**src/rtl/seq_alu_if.sv**
```systemverilog
// Request/response bundle between the ALU and its caller: operands and opcode in,
// result, persistent flags and the busy/done handshake out.
interface seq_alu_if #(
    parameter int WIDTH = 8
);
    logic [WIDTH-1:0] in1;
    logic [WIDTH-1:0] in2;
    logic [2:0]       mode;
    logic             in_valid;
    logic             busy;
    logic             done;
    logic [WIDTH-1:0] out;
    logic             flag_zero;
    logic             flag_carry;

    modport master (
        output in1, in2, mode, in_valid,
        input  busy, done, out, flag_zero, flag_carry
    );

    modport slave (
        input  in1, in2, mode, in_valid,
        output busy, done, out, flag_zero, flag_carry
    );
endinterface

```
**src/rtl/seq_alu.sv**
```systemverilog
// Registered ALU with persistent zero/carry flags and an iterative shift-add multiplier.
// state | meaning
// IDLE  | accepting requests; single-cycle ops complete at the accepting edge
// MUL   | shift-add iterations running, requests ignored, out/flags held
module seq_alu #(
    parameter int WIDTH = 8
) (
    input  logic       clk,
    input  logic       reset,
    seq_alu_if.slave   bus
);
    localparam int CNT_W = $clog2(WIDTH) + 1;

    typedef enum logic {IDLE, MUL} state_t;

    state_t             state;
    logic [WIDTH-1:0]   mcand;
    logic [2*WIDTH-1:0] acc;
    logic [2*WIDTH-1:0] acc_next;
    logic [WIDTH:0]     part;
    logic [CNT_W-1:0]   cnt;
    logic [WIDTH:0]     res;

    // Upper half accumulates the multiplicand; lower half starts as the multiplier
    // and shifts out one bit per iteration, ending as the low product bits.
    always_comb begin
        part     = {1'b0, acc[2*WIDTH-1:WIDTH]} + (acc[0] ? {1'b0, mcand} : '0);
        acc_next = {part, acc[WIDTH-1:1]};
    end

    always_comb begin
        res = '0;
        case (bus.mode)
            3'b000:  res = {1'b0, bus.in1} + {1'b0, bus.in2};
            3'b001:  res = {1'b0, bus.in1} - {1'b0, bus.in2};
            3'b011:  res = {1'b0, bus.in1 & bus.in2};
            3'b100:  res = {1'b0, bus.in1 | bus.in2};
            3'b101:  res = {1'b0, bus.in1 ^ bus.in2};
            3'b110:  res = {1'b0, bus.in1} + {1'b0, bus.in2} + {{WIDTH{1'b0}}, bus.flag_carry};
            default: res = '0;
        endcase
    end

    always_ff @(posedge clk) begin
        if (reset) begin
            state          <= IDLE;
            mcand          <= '0;
            acc            <= '0;
            cnt            <= '0;
            bus.busy       <= 1'b0;
            bus.done       <= 1'b0;
            bus.out        <= '0;
            bus.flag_zero  <= 1'b0;
            bus.flag_carry <= 1'b0;
        end else begin
            bus.done <= 1'b0;
            case (state)
                IDLE: begin
                    if (bus.in_valid) begin
                        if (bus.mode == 3'b111) begin
                            mcand    <= bus.in1;
                            acc      <= {{WIDTH{1'b0}}, bus.in2};
                            cnt      <= CNT_W'(WIDTH);
                            bus.busy <= 1'b1;
                            state    <= MUL;
                        end else if (bus.mode == 3'b010) begin
                            bus.flag_zero  <= (bus.in1 == bus.in2);
                            bus.flag_carry <= (bus.in1 < bus.in2);
                            bus.done       <= 1'b1;
                        end else begin
                            bus.out       <= res[WIDTH-1:0];
                            bus.flag_zero <= (res[WIDTH-1:0] == '0);
                            // logic ops leave carry untouched
                            if (bus.mode == 3'b000 || bus.mode == 3'b001 || bus.mode == 3'b110)
                                bus.flag_carry <= res[WIDTH];
                            bus.done <= 1'b1;
                        end
                    end
                end
                MUL: begin
                    acc <= acc_next;
                    cnt <= cnt - CNT_W'(1);
                    if (cnt == CNT_W'(1)) begin
                        bus.out        <= acc_next[WIDTH-1:0];
                        bus.flag_carry <= |acc_next[2*WIDTH-1:WIDTH];
                        bus.flag_zero  <= (acc_next[WIDTH-1:0] == '0);
                        bus.busy       <= 1'b0;
                        bus.done       <= 1'b1;
                        state          <= IDLE;
                    end
                end
                default: state <= IDLE;
            endcase
        end
    end
endmodule
```
**src/flat_wrapper.sv**
```systemverilog
// flat-port wrapper written by rule: the top's interface ports become plain ports
module seq_alu_flat 
#(
    parameter int WIDTH = 8
)
  (clk, reset, bus_in1, bus_in2, bus_mode, bus_in_valid, bus_busy, bus_done, bus_out, bus_flag_zero, bus_flag_carry);
  seq_alu_if #(.WIDTH(WIDTH)) bus_i ();
  input  logic clk;
  input  logic reset;
  input wire logic [$bits(bus_i.in1)-1:0] bus_in1;
  input wire logic [$bits(bus_i.in2)-1:0] bus_in2;
  input wire logic [$bits(bus_i.mode)-1:0] bus_mode;
  input wire logic [$bits(bus_i.in_valid)-1:0] bus_in_valid;
  output wire logic [$bits(bus_i.busy)-1:0] bus_busy;
  output wire logic [$bits(bus_i.done)-1:0] bus_done;
  output wire logic [$bits(bus_i.out)-1:0] bus_out;
  output wire logic [$bits(bus_i.flag_zero)-1:0] bus_flag_zero;
  output wire logic [$bits(bus_i.flag_carry)-1:0] bus_flag_carry;
  assign bus_i.in1 = bus_in1;
  assign bus_i.in2 = bus_in2;
  assign bus_i.mode = bus_mode;
  assign bus_i.in_valid = bus_in_valid;
  assign bus_busy = bus_i.busy;
  assign bus_done = bus_i.done;
  assign bus_out = bus_i.out;
  assign bus_flag_zero = bus_i.flag_zero;
  assign bus_flag_carry = bus_i.flag_carry;
  seq_alu #(.WIDTH(WIDTH)) u_core (.clk(clk), .reset(reset), .bus(bus_i));
endmodule
```
**config.mk**
```make
export PLATFORM = ihp-sg13g2
export DESIGN_NAME = seq_alu_flat
export DESIGN_NICKNAME = d
export VERILOG_FILES = /design/src/rtl/seq_alu_if.sv /design/src/rtl/seq_alu.sv /design/src/flat_wrapper.sv
export SDC_FILE = /design/constraint.sdc
export NUM_CORES = 1
export LEC_CHECK = 0
export BUFFER_PORTS_ARGS = -buffer_cell sg13g2_buf_2
export CAP_MARGIN = 20
export CORE_MARGIN = 20
export CORE_UTILIZATION = 50
export DETAILED_ROUTE_END_ITERATION = 10
export GPL_ROUTABILITY_DRIVEN = 0
export PLACE_DENSITY = 0.78
export SLEW_MARGIN = 25
export SYNTH_ARGS = -nofsm -noshare
export SYNTH_HDL_FRONTEND = slang
export SYNTH_SLANG_ARGS = --single-unit
```
**constraint.sdc**
```tcl
create_clock -name clk -period 1.75 [get_ports clk]
set_input_delay 0.0875 -clock clk [delete_from_list [all_inputs] [get_ports clk]]
set_output_delay 0.0875 -clock clk [all_outputs]
set_load 0.02 [all_outputs]
```
Yosys cells after proc, flatten, opt, wreduce, memory -nomap -nowiden
Index checks and enable logic that the tools add are counted.
{"block": "op_classes", "add_sub_neg": 5, "magnitude_cmp": 1, "eq_ne": 15, "n_mux": 36, "bitwise_logic": 4, "reduce_logical": 12}
{"cell": "one-hot mux 9 bit (6 select lines)", "n": 1}
{"cell": "two-way mux 8 bit", "n": 5}
{"cell": "two-way mux 16 bit", "n": 2}
{"cell": "one-hot mux 16 bit (2 select lines)", "n": 1}
{"cell": "two-way mux 1 bit", "n": 18}
{"cell": "zero test 8 bit", "n": 2}
{"cell": "one-hot mux 8 bit (2 select lines)", "n": 1}
{"cell": "== test 3 bit (second input constant)", "n": 4}
{"cell": "one-hot mux 1 bit (2 select lines)", "n": 5}
{"cell": "adder 8 x 8 -> 9 bit", "n": 1}
{"cell": "adder 8 x 9 -> 9 bit", "n": 1}
{"cell": "adder 9 x 1 -> 9 bit", "n": 1}
{"cell": "AND reduction 3 bit", "n": 3}
{"cell": "subtractor 8 x 8 -> 9 bit", "n": 1}
{"cell": "AND 8 bit", "n": 1}
{"cell": "== test 8 bit", "n": 1}
{"cell": "< comparator 8 bit", "n": 1}
{"cell": "two-way mux 4 bit", "n": 2}
{"cell": "inequality test 2 bit (second input constant)", "n": 4}
{"cell": "bitwise OR 8 bit", "n": 1}
{"cell": "one-hot mux 4 bit (2 select lines)", "n": 1}
{"cell": "AND reduction 4 bit", "n": 2}
{"cell": "OR reduction 8 bit", "n": 1}
{"cell": "bitwise XOR 8 bit", "n": 1}
{"cell": "other kinds (10)", "n": 12}
{"block": "word_totals", "reg_bits": 41, "output_inout_bits": 12, "elab_cells": 82}

Logic depth before layout (Yosys ltp)
Gate-level depths: netlist of run 1.
{"block": "depth", "word_depth": 8, "ltp_mapped": 12}

Worst setup path before layout of run 1
OpenSTA, ideal clock, no wires.
{"block": "synth_timing", "path_kind": "input-to-reg", "start": "input port bus_in1[0]", "end": "register, netlist name u_core.bus.flag_zero", "arrival_time_ns": 1.538, "required_ns": 1.621, "path_slack_ns": 0.082, "cell_stages": 11, "n_path_buf": 2, "cell_sequence": "buf_4 and2_1 a221oi_1 buf_2 o21ai_1 mux2_1 nor4_2 mux2_1 a221oi_1 nand4_1 o21ai_1"}
{"block": "synth_between", "elab_chain_len": 8, "word_cells_on_any_way": 13, "classes_between": "add/sub: 3; eq/ne: 1; mux: 5; bitwise: 3; reduce/logical: 1"}
{"item": "from (decl)", "line_no": "flat_wrapper.sv:10", "source": "input wire logic [$bits(bus_i.in1)-1:0] bus_in1;"}
{"item": "adder 8 x 8 -> 9 bit", "line_no": "seq_alu.sv:34, seq_alu.sv:39"}
{"item": "adder 9 x 1 -> 9 bit", "line_no": "seq_alu.sv:39", "source": "3'b110: res = {1'b0, bus.in1} + {1'b0, bus.in2} + {{WIDTH{1'b0}}, bus.flag_carry};"}
{"item": "one-hot mux 9 bit (6 select lines)", "line_no": "seq_alu.sv:33", "source": "case (bus.mode)"}
{"item": "zero test 8 bit", "line_no": "seq_alu.sv:72", "source": "bus.flag_zero <= (res[WIDTH-1:0] == '0);"}
{"item": "two-way mux 1 bit *", "line_no": "seq_alu.sv:66", "source": "end else if (bus.mode == 3'b010) begin"}
{"item": "two-way mux 1 bit *", "line_no": "seq_alu.sv:60", "source": "if (bus.mode == 3'b111) begin"}
{"item": "two-way mux 1 bit *", "line_no": "seq_alu.sv:59", "source": "if (bus.in_valid) begin"}
{"item": "one-hot mux 1 bit (2 select lines) *", "line_no": "seq_alu.sv:57", "source": "case (state)"}
Every way passes the cells marked *; elsewhere a longest branch is shown, timed or not. The select of a mux whose other input is x is not followed.
A chain may end at the register's enable or synchronous reset.

Final worst setup path of run 1
{"block": "layout_timing", "start": "register u_core.mcand[1]", "end": "register, netlist name u_core.bus.flag_carry"}
{"block": "layout_between", "elab_chain_len": 5}
{"item": "from (decl)", "line_no": "seq_alu.sv:17", "source": "logic [WIDTH-1:0] mcand;"}
{"item": "from (signal assigned)", "line_no": "seq_alu.sv:61", "source": "mcand <= bus.in1;"}
{"item": "two-way mux 8 bit", "line_no": "seq_alu.sv:27", "source": "part = {1'b0, acc[2*WIDTH-1:WIDTH]} + (acc[0] ? {1'b0, mcand} : '0);"}
{"item": "adder 8 x 9 -> 9 bit", "line_no": "seq_alu.sv:27"}
{"item": "OR reduction 8 bit", "line_no": "seq_alu.sv:85", "source": "bus.flag_carry <= |acc_next[2*WIDTH-1:WIDTH];"}
{"item": "two-way mux 1 bit", "line_no": "seq_alu.sv:83", "source": "if (cnt == CNT_W'(1)) begin"}
{"item": "one-hot mux 1 bit (2 select lines)", "line_no": "seq_alu.sv:57"}
Every way passes these cells. The select of a mux whose other input is x is not followed.

==> reports/metrics.cfg, run 1 <==
[detailed_routing]
wl_metal3_um=7130
drt-metal2-wl_um=8980
initialDrtViolationCount=325
drcViolationCount=0
routed_wl_um=17600
vias=4837
highest-signal-layer=Metal4
viasPerCell=6.47
routed-wl-metal4_um=1490
detailedRoute.firstPassIterationCount=5
routedWlPerCell_um=23.5
ant_nets=0

[synth]
synth_ff_type=dfrbpq_1
yosys-top-cells-count=72 x nor2_1, 62 x nand2_1, 54 x buf_1
synth.area.top_cells=dfrbpq_1 26%, nor2_1 6.9%, a21oi_1 6.3%
yosysMostFrequentCell=nor2_1
yosys.area.top_type=dfrbpq_1
synth-seq-cells=41
seq_area_frac_synth=0.264
ys_warn_count=1
ys_types=32
synth_area_per_cell_um2=12.1
syn-cell-area_um2=7600
synth_top_area_share=0.264
synthCells=630

[floorplan]
coreArea_um2=14400
row_count=31
dieArea_um2=26700
die_w_um=163
fp.dieH_um=163
io_pins=34
initial_utilization=0.527
n_tap_cell=0

[pwr]
p_leak_nw=394
power.density_nw_per_um2=271
irDropWorstVdd_v=0.00521
finalPower_mw=2.31

[placement]
dp_hpwl_um=14400
io_buffers=33
place_ws_ps=-89.1
place_inst=731

[flow_run]
max_cap_violations=0

[critical_path]
worstPathArrival_ps=1790
worstSetupStartpointType=flop
required_ps=1850
path_class=flop to flop
path_max_fanout=6
critPathCaptureType=flop

[grt]
grt_pass1_wl_um=27900
antenna_found_initial=0
grt_usage=0.0893
grt_pass1_vias=4480
overflow=0
grt_start_max_net_pins=9

[hold_path]
min-delay-path-class=primary input to flop

[sta]
fin_ws_ps=57.8
max-slew-margin-rel=0.860
max_freq_ghz=0.591
period_share=0.967
maxSlewViolCount=0
fin_crit_ps=1690
skew_ps=10.3
setup_viol=0
worst_slew_pin_slew_ps=351
rsz0062_at_grt=false
drv_fanout=0
hold_viol=0

[clocking]
cts_tree=done
clk_pin_slew_ps=50
clkLatencyLatePin_ps=230
cts.sinks=41
cts_buffer_depth=2
numCtsBuffers=9
h-tree-depth=3
cts.repair.resized=0
root_buffer=buf_4

[layout]
final_cells=748
diodes=0
area_growth_pct=12.1
drive_gt1_frac=0.0709
num-nets-final=765
final_core_util=0.591

[outcome]
outcome=finished clean

-- layout make-up --
cell class              count  area, um2
clock buffers               9        131
clock inverters             7       38.1
fillers                   833       5890
inverters                  22        120
multi-input cells         502       4910
flip-flops and latches     41       2010
tie cells                  41        298
repair buffers            126       1010
-- layer usage --
| layer | global-route usage | up-vias |
|---|---|---|
| Metal1 | - | 2426 |
| Metal4 | 0.00982 | 0 |
| Metal2 | 0.232 | 2170 |
| Metal3 | 0.129 | 241 |
| Metal5 | 0 | - |
-- critical path, stage by stage, from the launching register on --
cell,delay (ps)
dfrbpq_1,240
or2_1,140
a221oi_1,260
nor2_1,100
a221oi_1,200
nor4_1,100
xnor2_1,120
or4_1,230
a21oi_1,90
a221oi_1,90
-- where the power goes --
group	internal [mW]	switching (mW)	total, mW
sequential	1.32	0.0199	1.34
clock	0.201	0.241	0.443
combinational	0.206	0.324	0.530
-- sequential cells by signal, summed over array words and instances (netlist names), 4 cells and up --
signal,cells
u_core.acc,16
u_core.bus.out,8
u_core.cnt,4
u_core.mcand,8
-- cells by family (layout without fill, tap and decap cells) --
family / Yosys count / count (layout) / share of synthesized area
other cells: 1 / 41 / 0.000956
xor+xnor: 27 / 27 / 0.0516
flops: 41 / 41 / 0.264
buf+inv: 86 / 164 / 0.0879
compound gates: 149 / 149 / 0.203
mux: 12 / 12 / 0.0287
simple gates: 314 / 314 / 0.364
-- layout by cell type (no fill, tap or decap) --
| master | Yosys | routed |
|---|---|---|
| a22oi_1 | 9 | 9 |
| buf_1 | 54 | 84 |
| mux2_1 | 12 | 12 |
| buf_8 | 3 | 1 |
| and2_1 | 17 | 17 |
| buf_4 | 4 | 9 |
| or3_1 | 7 | 7 |
| a221oi_1 | 22 | 22 |
| tiehi | 1 | 41 |
| a21oi_1 | 53 | 53 |
| and3_1 | 4 | 4 |
| nor4_1 | 8 | 8 |
| inv_1 | 22 | 29 |
| nor2b_1 | 10 | 10 |
| nor2b_2 | 1 | 1 |
| nor2_1 | 72 | 72 |
| nor3_1 | 37 | 37 |
| nand3b_1 | 7 | 7 |
| a21o_1 | 14 | 14 |
| xor2_1 | 9 | 9 |
| nand3_1 | 35 | 35 |
| buf_2 | 3 | 41 |
| dfrbpq_1 | 41 | 41 |
| nor4_2 | 1 | 1 |
| nand2_1 | 62 | 62 |
| or2_1 | 12 | 12 |
| o21ai_1 | 51 | 51 |
| nand2b_1 | 15 | 15 |
| or4_1 | 2 | 2 |
| and4_1 | 2 | 2 |
| nand4_1 | 22 | 22 |
| xnor2_1 | 18 | 18 |
-- final timing paths --
path | from | end | slack, ps | depth (start not counted)
max | u_core.mcand[1] | u_core.bus.flag_carry | 60 | 9
min | reset | u_core.bus.out[3] | 50 | 2
max reg2reg | u_core.mcand[1] | u_core.bus.flag_carry | 60 | 9
min reg2reg | u_core.bus.out[3] | u_core.bus.out[3] | 300 | 2
-- through the flow --
stage,setup TNS [ps],cell area (um2),hold WS [ps]
after global placement,-48.6,8340,279
after floorplan,0,7890,225
after CTS,0,8500,35.9
after global routing,0,8510,31.2
final,0,8510,51.0
after detailed placement,-171,8340,288
-- repair_timing --
| action | 4_1_cts | 5_1_grt |
|---|---|---|
| hold buffers | 0 | 0 |
| setup buffers | 0 | 1 |
| setup endpoints to repair | 0 | 1 |
(Power assumes the default switching activity.)
==> run 2: changes to the inputs <==
Settings changed: PLACE_DENSITY 0.78 to 0.75.
Clock period 1.75 ns to 2.1 ns, I/O delays scaled along.
==> run 2 against run 1 <==
Net effect: total power is 18% lower; highest routed layer is now Metal5; flip-flop and latch count unchanged; clock skew is 3.8 ps lower; die area did not move; cell area decreased by 3.6%; hold slack improved by 58 ps; core utilization is 2.2 points lower; sequential share of layout area grew 0.89 points; wire length fell by 0.40%; register-to-register slack improved by 340 ps.
==> reports/metrics.cfg, run 2 (synthesis results as in run 1) <==
[sta]
setup_tns_ps=0  ; unchanged
maxSlewViolCount=0  ; unchanged
skew_ps=6.51  ; was 10.3 ps
period_share=0.862
rsz0062_at_grt=false  ; unchanged
max_freq_ghz=0.552
max-slew-margin-rel=0.853  ; was 0.860
worst_slew_pin_slew_ps=369  ; was 351 ps
setup_viol=0  ; unchanged
drv_fanout=0  ; unchanged
fin_hold_ws_ps=109  ; was 51.0 ps
fin_ws_ps=289  ; was 57.8 ps
hold_viol=0  ; unchanged
fin_crit_ps=1810

[layout]
layout_common_cells=72 x nor2_1, 62 x nand2_1, 53 x a21oi_1  ; was 84 x buf_1, 72 x nor2_1, 62 x nand2_1
drive_gt1_frac=0.0649  ; was 0.0709
largest_registers=u_core.acc (16), u_core.bus.out (8), u_core.mcand (8)  ; unchanged
top_register=u_core.acc  ; unchanged
num-nets-final=726  ; was 765
diodes=0  ; unchanged
final_common_cell=nor2_1  ; was buf_1
final_cells=709  ; was 748
largest_reg_flops=16  ; unchanged
area_growth_pct=7.98  ; was 12.1%

[placement]
io_buffers=33  ; unchanged
place_inst=693  ; was 731
dp_hpwl_um=14300  ; was 14,400 um
place_ws_ps=104  ; was -89.1 ps

[detailed_routing]
detailedRoute.firstPassIterationCount=5  ; unchanged
routed-wl-metal4_um=1690  ; was 1490 um
routed_wl_um=17500  ; was 17,600 um
drt-metal2-wl_um=8980  ; about the same
viasPerCell=6.66  ; was 6.47
drcViolationCount=0  ; unchanged
vias=4720  ; was 4,837
initialDrtViolationCount=436  ; was 325
ant_nets=0  ; unchanged
wl_metal3_um=6810  ; was 7130 um
routedWlPerCell_um=24.7  ; was 23.5 um

[grt]
overflow=0  ; unchanged
grt_pass1_vias=4360  ; was 4,480
grt_usage=0.0896  ; was 0.0893
grt_start_max_net_pins=9  ; unchanged
grt_pass1_wl_um=27700  ; was 27,900 um
antenna_found_initial=0  ; unchanged

[clocking]
numCtsBuffers=9  ; unchanged
h-tree-depth=3  ; unchanged
cts.sinks=41  ; unchanged
cts.repair.resized=0  ; unchanged
root_buffer=buf_4  ; unchanged
clk_pin_slew_ps=50  ; about the same
postCtsSetupRepairBufs=0  ; unchanged
clkLatencyLatePin_ps=230  ; about the same
cts_buffer_depth=2  ; unchanged
ctsHoldBuffers=0  ; unchanged
cts_tree=done  ; unchanged

[flow_run]
max_cap_violations=0  ; unchanged

[hold_path]
hold_depth=3  ; was 2
min-delay-path-class=primary input to flop  ; unchanged
min-delay-start=bus_in1[2]  ; was reset
holdPathEnd=u_core.mcand[2]  ; was u_core.bus.out[3]

[outcome]
outcome=finished clean  ; unchanged

[critical_path]
r2r_cells=9  ; unchanged
rr_endpoint=u_core.bus.flag_carry  ; unchanged
worstSetupStartpointType=primary input  ; was flop
critPathCaptureType=flop  ; unchanged
required_ps=2220  ; was 1850 ps
path_max_fanout=7  ; was 6
r2r_slack_ps=400  ; was 60 ps
path_class=primary input to flop  ; was flop to flop
worstPathArrival_ps=1930  ; was 1790 ps
r2r_start=u_core.acc[10]  ; was u_core.mcand[1]

[pwr]
power.density_nw_per_um2=230  ; was 271 nW/um2
seqPwrFrac=0.591  ; was 0.578
p_switching_mw=0.469  ; was 0.585 mW
clkPwrFrac=0.191  ; was 0.192
irDropWorstVdd_v=0.00471  ; was 0.00521 V
swShare=0.249  ; was 0.254
intPower_mw=1.42  ; was 1.72 mW
pwr-share-comb=0.218  ; was 0.230
finalPower_mw=1.89  ; was 2.31 mW
p_leak_nw=412  ; was 394 nW

[floorplan]
initial_utilization=0.527  ; unchanged
die_w_um=163  ; unchanged
fp.dieH_um=163  ; unchanged
row_count=31  ; unchanged
dieArea_um2=26700  ; unchanged
io_pins=34  ; unchanged
coreArea_um2=14400  ; unchanged
n_tap_cell=0  ; unchanged

-- run 2: metal layers --
metal | up-vias | share of wire | global-route usage
Metal5 | - | 0.0026 | 0
Metal4 | 7 | 0.097 | 0.00465
Metal3 | 274 | 0.39 | 0.126
Metal2 | 2098 | 0.51 | 0.243
Metal1 | 2341 | - | -
-- run 2: worst max-delay path by stage --
stage | startpoint | cells past startpoint | end
after detailed placement | bus_in1[2] | 11 | u_core.bus.out[7]
after global placement | bus_in2[0] | 11 | u_core.bus.out[7]
after global routing | bus_in1[2] | 11 | u_core.bus.flag_zero
after CTS | bus_in1[2] | 11 | u_core.bus.out[7]
final | bus_in1[2] | 11 | u_core.bus.out[7]
after floorplan | bus_in1[0] | 11 | u_core.bus.flag_zero
-- run 2: area by class of cell --
cell class | instances | area, um2
fill | 856 | 6200
multi-input combinational | 502 | 4910
sequential | 41 | 2010
timing repair buffer | 87 | 695
tie | 41 | 298
clock buffer | 9 | 131
inverter | 22 | 120
clock inverter | 7 | 38.1
-- run 2: metrics by stage --
step,utilization,instance area [um2]
after global routing,0.570,8200
after CTS,0.570,8200
after detailed placement,0.558,8030
after global placement,0.558,8030
after floorplan,-,7890
final,0.570,8200
-- run 2: power groups by stage --
stage | clock [mW] | combinational, mW | sequential [mW]
after detailed placement | 0 | 0.404 | 1.13
after global placement | 0 | 0.394 | 1.13
after floorplan | 0 | 0.295 | 1.13
final | 0.359 | 0.411 | 1.11
after global routing | 0.396 | 0.454 | 1.12
after CTS | 0.365 | 0.406 | 1.11
-- run 2: critical path, stage by stage --
cell,delay (ps)
buf_2,90
buf_1,110
nor2b_1,280
nor3_1,100
a22oi_1,100
nand4_1,350
nand4_1,160
nand4_1,150
a221oi_1,180
nand3b_1,160
a21o_1,130
